## config.mk

```make
export PLATFORM = asap7
export DESIGN_NAME = uart_tx_queue
export DESIGN_NICKNAME = d
export VERILOG_FILES = /design/src/rtl/uart_tx_queue.sv
export SDC_FILE = /design/constraint.sdc
export NUM_CORES = 1
export LEC_CHECK = 0
export ABC_CLOCK_PERIOD_IN_PS = 380
export BUFFER_PORTS_ARGS = -buffer_cell BUFx2_ASAP7_75t_R
export CAP_MARGIN = 15
export CORE_MARGIN = 2.5
export CORE_UTILIZATION = 30
export CORNER = BC
export CTS_CLUSTER_SIZE = 40
export DETAILED_ROUTE_END_ITERATION = 8
export PLACE_DENSITY = 0.56
export SYNTH_ARGS = -nofsm -noshare
export SYNTH_HDL_FRONTEND = slang
export SYNTH_SLANG_ARGS = --single-unit
```

## constraint.sdc

```tcl
# times in ps, capacitances in fF
create_clock -name CLK -period 380 [get_ports CLK]
set_input_delay 38 -clock CLK [delete_from_list [all_inputs] [get_ports CLK]]
set_output_delay 38 -clock CLK [all_outputs]
set_load 1 [all_outputs]
```

## src/rtl/uart_tx_queue.sv

```systemverilog
`default_nettype none
// ============================================================================
// Module   : uart_tx_queue
// Purpose  : Transmit-side byte queue and pacer in front of the UART
//            transmitter. Bytes pushed by the monitor are buffered in a
//            circular queue and handed to the UART one at a time. Each byte
//            waits for the UART busy handshake plus a programmable gap.
// Ports    : CLK               system clock
//            reset             synchronous, active-low reset
//            i_push            one-cycle write strobe
//            i_data_in         byte to enqueue (sampled when i_push=1)
//            o_full            queue holds 2^ADDR_WIDTH bytes
//            o_empty           queue holds 0 bytes
//            o_level           current occupancy
//            o_overflow        sticky: a push was dropped while full
//            o_busy            queue non-empty or pacer not idle
//            o_tx_byte         byte presented to the UART
//            o_transmit        one-cycle start pulse to the UART
//            i_is_transmitting UART busy flag
// Revision : 1.0 - initial release
// ============================================================================
module uart_tx_queue #(
    parameter int          ADDR_WIDTH    = 4,
    parameter logic [15:0] GAP_CYCLES    = 16'h0fff,
    parameter logic [15:0] START_TIMEOUT = 16'h00ff
) (
    input  logic                  CLK,
    input  logic                  reset,
    input  logic                  i_push,
    input  logic [7:0]            i_data_in,
    output logic                  o_full,
    output logic                  o_empty,
    output logic [ADDR_WIDTH:0]   o_level,
    output logic                  o_overflow,
    output logic                  o_busy,
    output logic [7:0]            o_tx_byte,
    output logic                  o_transmit,
    input  logic                  i_is_transmitting
);

    localparam int              c_DEPTH_INT = 1 << ADDR_WIDTH;
    localparam logic [ADDR_WIDTH:0] c_DEPTH = (ADDR_WIDTH+1)'(c_DEPTH_INT);

    typedef enum logic [2:0] {
        ST_IDLE       = 3'd0,
        ST_KICK       = 3'd1,
        ST_WAIT_START = 3'd2,
        ST_WAIT_DONE  = 3'd3,
        ST_GAP        = 3'd4
    } state_t;

    logic [7:0]            r_mem [0:c_DEPTH_INT-1];
    logic [ADDR_WIDTH:0]   r_wr_ptr;
    logic [ADDR_WIDTH:0]   r_rd_ptr;
    logic                  r_overflow;
    logic [7:0]            r_tx_byte;
    logic                  r_transmit;
    logic [15:0]           r_timer;
    state_t                r_state;

    logic [ADDR_WIDTH:0]   w_level;
    logic                  w_full;
    logic                  w_empty;
    logic                  w_wr_en;
    logic                  w_pop;
    logic                  w_transmit_next;
    logic [15:0]           w_timer_next;
    state_t                w_state_next;

    // Pointers carry one extra wrap bit so full and empty are distinguishable
    // purely from their difference.
    assign w_level = r_wr_ptr - r_rd_ptr;
    assign w_full  = (w_level == c_DEPTH);
    assign w_empty = (w_level == '0);
    // Full is judged on registered pointers: a pop in the same cycle does not
    // make room for a push.
    assign w_wr_en = i_push & ~w_full;

    // Queue storage has no reset; resetting the pointers discards contents.
    always_ff @(posedge CLK) begin
        if (w_wr_en) begin
            r_mem[r_wr_ptr[ADDR_WIDTH-1:0]] <= i_data_in;
        end
    end

    always_comb begin
        w_state_next    = r_state;
        w_timer_next    = r_timer;
        w_pop           = 1'b0;
        w_transmit_next = 1'b0;
        case (r_state)
            ST_IDLE: begin
                if (!w_empty && !i_is_transmitting) begin
                    w_pop        = 1'b1;
                    w_state_next = ST_KICK;
                end
            end
            ST_KICK: begin
                w_transmit_next = 1'b1;
                w_timer_next    = START_TIMEOUT;
                w_state_next    = ST_WAIT_START;
            end
            ST_WAIT_START: begin
                if (i_is_transmitting) begin
                    w_state_next = ST_WAIT_DONE;
                end else if (r_timer == 16'd0) begin
                    // UART never acknowledged; the byte is abandoned, not retried.
                    w_timer_next = GAP_CYCLES;
                    w_state_next = ST_GAP;
                end else begin
                    w_timer_next = r_timer - 16'd1;
                end
            end
            ST_WAIT_DONE: begin
                if (!i_is_transmitting) begin
                    w_timer_next = GAP_CYCLES;
                    w_state_next = ST_GAP;
                end
            end
            ST_GAP: begin
                if (r_timer == 16'd0) begin
                    w_state_next = ST_IDLE;
                end else begin
                    w_timer_next = r_timer - 16'd1;
                end
            end
            default: begin
                w_state_next = ST_IDLE;
                w_timer_next = 16'd0;
            end
        endcase
    end

    always_ff @(posedge CLK) begin
        if (!reset) begin
            r_state    <= ST_IDLE;
            r_timer    <= 16'd0;
            r_wr_ptr   <= '0;
            r_rd_ptr   <= '0;
            r_overflow <= 1'b0;
            r_tx_byte  <= 8'h00;
            r_transmit <= 1'b0;
        end else begin
            r_state    <= w_state_next;
            r_timer    <= w_timer_next;
            r_transmit <= w_transmit_next;
            if (w_wr_en) begin
                r_wr_ptr <= r_wr_ptr + 1'b1;
            end
            if (i_push && w_full) begin
                r_overflow <= 1'b1;
            end
            if (w_pop) begin
                r_tx_byte <= r_mem[r_rd_ptr[ADDR_WIDTH-1:0]];
                r_rd_ptr  <= r_rd_ptr + 1'b1;
            end
        end
    end

    assign o_full     = w_full;
    assign o_empty    = w_empty;
    assign o_level    = w_level;
    assign o_overflow = r_overflow;
    assign o_busy     = ~w_empty | (r_state != ST_IDLE);
    assign o_tx_byte  = r_tx_byte;
    assign o_transmit = r_transmit;

endmodule
`default_nettype wire

```

# Yosys cells after proc, flatten, opt, wreduce, memory -nomap -nowiden
# Memory sizes are Yosys's and may differ from the RTL's. A register that Yosys moved wholly into a read port is not among the register bits.
# Index checks and enable logic that the tools add are counted.
dict set report word_totals {
  ff_bits 31
  in_bits 12
  mem_count 1
  output_inout_bits 18
  wordCells 54
  ram_bits 128
}
# name depth word_bits read_ports rd_clocked_by_memory_dff write_ports line_no
set memory_table {}
lappend memory_table {r_mem 16 8 1 1 1 52} ;# logic [7:0] r_mem [0:c_DEPTH_INT-1];
dict set report op_classes {
  reduce_logical 11
  bitwise 5
  n_addsub 4
  eq_ne 11
  n_mux 16
}
# operator count
set op_table {}
lappend op_table {{$pmux W16 S5} 1}
lappend op_table {{$mux W16} 4}
lappend op_table {{$logic_not A16 Y1} 1}
lappend op_table {{$sub A16 B1 Y16 const B} 1}
lappend op_table {{$mux W3} 5}
lappend op_table {{$pmux W3 S5} 1}
lappend op_table {{$add A5 B1 Y5 const B} 2}
lappend op_table {{$ne A2 B2 Y1 const B} 5}
lappend op_table {{$reduce_and A4 Y1} 2}
lappend op_table {{$eq A3 B2 Y1 const B} 2}
lappend op_table {{$eq A5 B5 Y1 const B} 1}
lappend op_table {{$logic_not A5 Y1} 1}
lappend op_table {{$mux W1} 5}
lappend op_table {{$sub A5 B5 Y5} 1}
lappend op_table {{$eq A3 B1 Y1 const B} 1}
lappend op_table {{$eq A3 B3 Y1 const B} 1}
lappend op_table {{$logic_not A1 Y1} 3}
lappend op_table {{$logic_not A3 Y1} 1}
lappend op_table {{$ne A3 B3 Y1 const B} 1}
lappend op_table {{$not A1 Y1} 3}
lappend op_table {{$reduce_bool A3 Y1} 1}
lappend op_table {{$logic_and A1 B1 Y1} 2}
lappend op_table {{$and A1 B1 Y1} 1}
lappend op_table {{$or A1 B1 Y1} 1}

# Logic depth before layout (Yosys ltp)
# Gate-level depths: netlist of the first run.
dict set report logic_depth {
  word_depth 6
  depth_mapped 16
  mapped_depth_nobuf 10
}

# Worst setup path after synthesis of the first run
# OpenSTA, ideal clock, no wires.
dict set report synth_path {
  path_type {reg2reg}
  start {register r_rd_ptr[0]}
  end {register r_wr_ptr[4]}
  setup_slack_ps 34.3
  path_stages_with_launch 16
  setup_ps 15.0
  required_ps 365.0
  arrival_time_ps 330.7
  path_cell_list {DFFHQNx1 > BUFx3 > INVx2 > BUFx2 > BUFx2 > AND2x2 > FAx1 > XNOR2x1 > XNOR2x2 > NOR3x1 > OA211x2 > BUFx6f > AO21x1 > BUFx6f > XOR2x2 > AND2x2}
}
dict set report synth_via {
  elab_chain_len 4
}
# element line_no
set synth_lines {}
lappend synth_lines {{start: declaration} 54} ;# logic [ADDR_WIDTH:0] r_rd_ptr;
lappend synth_lines {{start signal: assignment} 155} ;# r_rd_ptr <= r_rd_ptr + 1'b1;
lappend synth_lines {{$sub A5 B5 Y5} 72} ;# assign w_level = r_wr_ptr - r_rd_ptr;
lappend synth_lines {{net o_level[2]} 33} ;# output logic [ADDR_WIDTH:0] o_level,
lappend synth_lines {{$eq A5 B5 Y1} 73} ;# assign w_full = (w_level == c_DEPTH);
lappend synth_lines {{$not A1 Y1} 77} ;# assign w_wr_en = i_push & ~w_full;
lappend synth_lines {{$and A1 B1 Y1} 77}
lappend synth_lines {{end signal: assignment} 148} ;# r_wr_ptr <= r_wr_ptr + 1'b1;
lappend synth_lines {{end: declaration} 53} ;# logic [ADDR_WIDTH:0] r_wr_ptr;
# The timed path passes the listed nets, and every way through them passes these cells.
# A chain may end at the register's enable or synchronous reset.

# Worst setup path in the final report of the first run
dict set report layout_path {
  start {register r_wr_ptr[3]}
  end {output port o_busy}
}
dict set report layout_via {
  elab_chain_len 4
}
# element line_no
set layout_lines {}
lappend layout_lines {{$sub A5 B5 Y5} 72}
lappend layout_lines {{$logic_not A5 Y1} 74} ;# assign w_empty = (w_level == '0);
lappend layout_lines {{$not A1 Y1} 164} ;# assign o_busy = ~w_empty | (r_state != ST_IDLE);
lappend layout_lines {{$or A1 B1 Y1} 164}
lappend layout_lines {{end: declaration} 35} ;# output logic o_busy,
# Every way passes these cells.

==> results of run 1 <==
## how the worst max path moves through the flow
stage / endpoint / depth (start not counted)
floorplan: r_wr_ptr[4] / 15
global placement: r_mem[0][2] / 10
detailed placement: r_mem[0][7] / 10
CTS: o_busy / 10
global route: o_busy / 9
finish: o_busy / 7
## layer usage
| layer | share of wire | vias to the layer above |
|---|---|---|
| M3 | 0.46 | 318 |
| M4 | 0.071 | 36 |
| M6 | 0 | 0 |
| M1 | - | 3276 |
| M7 | 0 | - |
| M5 | 0.012 | 2 |
| M2 | 0.45 | 4692 |
## per-stage QoR
step | util | setup WS (ps) | total power (µW) | area, µm²
after detailed placement | 0.300 | 45.7 | 2160 | 125
after CTS | 0.317 | 9.09 | 2880 | 132
after global placement | 0.300 | 47.7 | 2160 | 125
after global routing | 0.317 | 9.43 | 2960 | 132
final | 0.317 | 20.9 | 2870 | 132
after floorplan | - | 34.3 | 2050 | 127
## power breakdown
group | internal, µW | switching (µW)
combinational | 585 | 541
clock | 442 | 285
sequential | 907 | 109
## layout make-up
type | instances | area [µm²] | share of cell area
clock buffer | 26 | 5.77 | 0.0438
inverter | 89 | 3.95 | 0.0300
sequential | 167 | 48.7 | 0.370
multi-input combinational | 651 | 64.8 | 0.492
clock inverter | 6 | 1.09 | 0.00830
timing repair buffer | 39 | 3.06 | 0.0232
tap | 150 | 4.37 | 0.0332
## registers in the layout (all words and copies together), names as in the netlist
| signal | count |
|---|---|
| r_mem | 128 |
| r_timer | 16 |
| r_rd_ptr | 5 |
| o_overflow | 1 |
| r_wr_ptr | 5 |
| r_state | 3 |
| o_tx_byte | 8 |
| o_transmit | 1 |
## cells by family after synthesis
family | count (synthesis)
adder cells (fa/ha/maj) | 4
AO/OA/AOI/OAI | 307
XOR/XNOR | 15
flip-flops | 167
buffers and inverters | 175
AND/OR/NAND/NOR | 324
## synthesized netlist by cell type
library cell,count
XNOR2x2,8
INVx1,86
AND4x2,1
FAx1,1
NOR2x1,4
OR3x1,8
AND4x1,7
INVx3,1
AOI21x1,4
OR2x2,12
XNOR2x1,1
AO221x1,1
NAND2x1,203
AND3x1,34
OR4x1,15
AND2x2,36
AOI211x1,8
BUFx6f,23
DFFHQNx1,167
OA211x2,66
BUFx2,45
AO32x1,3
OA33x2,8
AO22x1,2
BUFx3,8
BUFx12f,7
AOI221x1,1
AND5x1,3
OA21x2,146
INVx2,2
XOR2x2,6
AOI22x1,1
AO21x1,59
MAJx2,3
OAI21x1,8
BUFx4f,3
NOR3x1,1
==> qor.txt, run 1 <==
Total track usage = 0.0474
Post-synthesis xor/xnor area fraction = 0.0191
Distinct cell type count after synthesis = 37
Sequential-to-total area share from yosys stat = 0.384
Fill count = 1905
Fin Hold WS = 6.46 ps
Relative slew margins = 0.454
Area contributors post-synth = DFFHQNx1 (38%), NAND2x1 (14%), OA21x2 (12%), OA211x2 (6.1%), AO21x1 (4.1%)
Most frequent cells in the layout = NAND2x1 (203), DFFHQNx1 (166), OA21x2 (146)
Worst Hold Launch = i_data_in[5]
Hold path endpoint = r_mem[0][5]
Largest net degree at the start of global routing = 79
Critical path arrival = 321 ps
Syn Area/Cell = 0.128 µm²
Hold buffer count at cts = 0
Routed wl M4 = 184 µm
Unrepaired setup endpoints after global routing = no
PortBufs = 29
Vias = 8324
Yosys warnings = 1
Final Hold Violating Endpoints = 0
Dpl hpwl = 1660 µm
Diodes inserted = 0
Setup TNS = 0 ps
M2 usage = 0.117
CTS Buf Count = 17
Gp weighted congestion = 0.536
Peak per-stage delay on the critical path = 69 ps
Core area = 416 µm²
Sink Count = 167
Worst-path fanout max = 13
Status = complete, no violations
Worst-Skew Late Latency = 65 ps
Final Non-Filler Cells = 1128
Max Cap Viol = 0
Minimum clock period = 359 ps
Share of cells above drive strength 1 = 0.370
Crit path from = r_wr_ptr[3]
Worst VDD drop = 6.54 mV
Vias in the first global route = 7253
DR DRC count = 0
Global-route wire length before repair = 3920 µm
Number of H-tree levels = 4
Final ANT Viol Nets = 0
Cell Rows = 75
Worst path required time = 342 ps
CTS tree = built
Leak pwr = 0.0891 µW
Share of the synthesized area in the top cell type = 0.384
#FFs+latches synth = 167
Starting Density = 0.305
Post-synthesis simple-gate area fraction = 0.227
Worst Setup Start Kind = register
M4 usage = 0.0175
Placed cell count = 1095
Die Ht = 25.6 µm
Routed WL = 2600 µm
Synthesized instance count = 992
Synth Cell Area = 127 µm²
Die width = 25.6 µm
Setup bufs post-CTS = 0
Final Setup Violations = 0
CP Cell Sequence = XNOR2x2 > AO21x1 > AO221x1 > OA211x2 > NAND2x1 > OR2x2 > BUFx2
Root Driver = BUFx4
Net Count, Synth = 1005
Routed M3 length = 1210 µm
Commonest non-fill, non-tap cell in the layout = NAND2x1
Largest area contributor in the netlist = DFFHQNx1
CP max stage cell = DFFHQNx1
Adder-Cell Fraction of Synth Area = 0.00471
Area Growth Syn to Fin = 3.87%
Fmax = 2780 MHz
Clock slew at the register clock pins of the worst setup and hold paths = 14 ps
Die area = 654 µm²
Cell family with most CP delay = compound AO/OA/AOI/OAI gates
Final Skew = 4.45 ps
Setup crit end kind = output pin
Worst Path Class, Setup = reg2out
M2 Wirelength = 1180 µm
1st-iter DRT viols = 128
I/O pin count = 30
Total grt overflow = 0
Slew Limit Fails = 0
Nets = 978
CTS resizes = 0
Hold Path Class = in2reg
Compound-cell area share of the yosys netlist = 0.259
Reg2reg start = r_rd_ptr[1]
Buffers & Inverters on Critical Path = 1
RR Endpoint = r_mem[0][2]
Largest family of logic cells by synthesized area = compound AO/OA/AOI/OAI gates
Longest Clk Path Bufs = 2
GRT M3 Usage = 0.0886
Reg2Reg Depth = 10
Top Usage Layer GRT = M2
Via density = 7.38
Routed len/inst = 2.31 µm
Worst R2R Setup Slack = 44 ps
Least-Margin Pin Slew = 175 ps
Final Cycle Share = 0.945
1st-pass router iterations = 3
Worst hold stages = 2
PD cells = 21800 nW/µm²
Note: power is estimated with default switching activity, not from simulation.
==> run 2: changes to the inputs <==
--- a/config.mk
+++ b/config.mk
@@ -13,6 +13,7 @@
 export CORNER = BC
 export CTS_CLUSTER_SIZE = 40
 export DETAILED_ROUTE_END_ITERATION = 8
+export HOLD_SLACK_MARGIN = 15.0
 export PLACE_DENSITY = 0.56
 export SYNTH_ARGS = -nofsm -noshare
 export SYNTH_HDL_FRONTEND = slang
==> qor.txt, run 2 (same netlist as run 1, synthesis figures left out) <==
Leak pwr = 0.0895 µW (was 0.0891 µW)
DR DRC count = 0 (unchanged)
Longest Clk Path Bufs = 2 (unchanged)
Pre-CTS WS = 45.7 ps (unchanged)
Routed len/inst = 2.28 µm (was 2.31 µm)
PortBufs = 29 (unchanged)
Global-route wire length before repair = 3930 µm (was 3920 µm)
Nets = 988 (was 978)
Most frequent cells in the layout = NAND2x1 (203), DFFHQNx1 (166), OA21x2 (146) (unchanged)
Largest net degree at the start of global routing = 79 (unchanged)
Worst Path Class, Setup = reg2out (unchanged)
Die width = 25.6 µm (unchanged)
Number of H-tree levels = 4 (unchanged)
Final Skew = 4.03 ps (was 4.45 ps)
Final Non-Filler Cells = 1138 (was 1128)
Placed cell count = 1095 (unchanged)
Total grt overflow = 0 (unchanged)
Hold Path Class = in2reg (unchanged)
Power Internal = 1940 µW (was 1930 µW)
Net load switching power = 936 µW (was 935 µW)
I/O pin count = 30 (unchanged)
Final Core Density = 0.319 (was 0.317)
Fmax = 2780 MHz (about the same)
Clock slew at the register clock pins of the worst setup and hold paths = 14 ps (about the same)
Dpl hpwl = 1660 µm (unchanged)
1st-pass router iterations = 3 (unchanged)
Design Power = 2870 µW (about the same)
Final ANT Viol Nets = 0 (unchanged)
Total track usage = 0.0475 (was 0.0474)
Core area = 416 µm² (unchanged)
CTS Buf Count = 17 (unchanged)
Slack of the critical path = 20.0 ps (was 20.9 ps)
Worst-path fanout max = 13 (unchanged)
Max Cap Viol = 0 (unchanged)
Area Growth Syn to Fin = 4.45% (was 3.87%)
Setup TNS = 0 ps (unchanged)
Seq pwr share = 0.354 (about the same)
Worst hold stages = 3 (was 2)
Diodes inserted = 0 (unchanged)
Starting Density = 0.305 (unchanged)
Slew Limit Fails = 0 (unchanged)
Vias in the first global route = 7284 (was 7253)
Final Hold Violating Endpoints = 0 (unchanged)
Least-Margin Pin Slew = 189 ps (was 175 ps)
Vias = 8373 (was 8324)
Minimum clock period = 360 ps (was 359 ps)
Root Driver = BUFx4 (unchanged)
CTS tree = built (unchanged)
Setup crit end kind = output pin (unchanged)
Die Ht = 25.6 µm (unchanged)
Cell Rows = 75 (unchanged)
Gp weighted congestion = 0.536 (unchanged)
PD cells = 21700 nW/µm² (was 21800 nW/µm²)
Routed WL = 2600 µm (about the same)
Critical path arrival = 322 ps (was 321 ps)
Share of cells above drive strength 1 = 0.377 (was 0.370)
Fill count = 1907 (was 1905)
Combinational power share = 0.393 (about the same)
Final Setup Violations = 0 (unchanged)
Via density = 7.36 (was 7.38)
Status = complete, no violations (unchanged)
Unrepaired setup endpoints after global routing = no (unchanged)
Reg2Reg Depth = 10 (unchanged)
Final Cycle Share = 0.947 (was 0.945)
Worst Setup Start Kind = register (unchanged)
Die area = 654 µm² (unchanged)
Sink Count = 167 (unchanged)
Sw Share = 0.326 (about the same)
Commonest non-fill, non-tap cell in the layout = NAND2x1 (unchanged)
Worst path required time = 342 ps (about the same)
Worst-Skew Late Latency = 65 ps (about the same)
Relative slew margins = 0.408 (was 0.454)
Worst VDD drop = 6.54 mV (about the same)
1st-iter DRT viols = 140 (was 128)
Clock power share = 0.253 (about the same)
Number of flip-flops in the largest register = 128 (unchanged)
[run 2: cell count changes in the layout (fill, tap and decap cells not counted), sizes merged]
cell  delta
BUF     +10
[run 2: repair_timing]
action,4_1_cts,5_1_grt
resized for setup,0,1
setup buffers,0,0
endpoints found under the setup margin,0,2
hold buffers,10,0
hold endpoints to repair,132,0
[run 2: power by group through the flow]
stage          Clock, µW  Sequential, µW  Combinational, µW
2_1_floorplan          0            1020               1030
3_3_place_gp           0            1040               1120
3_5_place_dp           0            1040               1120
4_1_cts              734            1020               1130
5_1_grt              755            1020               1190
6_report             727            1020               1130
[run 2: path summary, 6_finish.rpt]
| kind | start | to | slack [ps] |
|---|---|---|---|
| max | r_wr_ptr[3] | o_busy | 20 |
| min | i_data_in[5] | r_mem[0][5] | 18 |
| max reg2reg | r_rd_ptr[1] | r_mem[0][2] | 44 |
| min reg2reg | r_timer[2] | r_timer[2] | 42 |
[run 2: critical path: stages, from the launching register on]
cell and delay, ps:
DFFHQNx1 69, XNOR2x2 37, AO21x1 16, AO221x1 29, OA211x2 44, NAND2x1 23, OR2x2 21, BUFx2 14
[run 2: per-stage QoR]
| stage | area, µm² | hold WS [ps] |
|---|---|---|
| floorplan | 127 | 39.0 |
| global placement | 125 | 41.0 |
| detailed placement | 125 | 41.3 |
| CTS | 132 | 16.6 |
| global route | 133 | 16.2 |
| finish | 133 | 18.3 |
[run 2: layout make-up]
| class | count | area, µm² | area share |
|---|---|---|---|
| clock buffers | 26 | 5.77 | 0.0436 |
| clock inverters | 6 | 1.09 | 0.00825 |
| inverters | 89 | 3.95 | 0.0298 |
| multi-input cells | 651 | 64.8 | 0.489 |
| flip-flops and latches | 167 | 48.7 | 0.368 |
| well taps | 150 | 4.37 | 0.0330 |
| repair buffers | 49 | 3.79 | 0.0286 |
[run 2: per-layer routing]
metal | global-route usage | wire length, µm | up-vias
M3 | 0.0890 | 1210 | 320
M6 | 0 | 0 | 0
M7 | 0 | 0 | -
M5 | 0.00791 | 28 | 0
M1 | - | - | 3296
M2 | 0.118 | 1170 | 4723
M4 | 0.0166 | 183 | 34
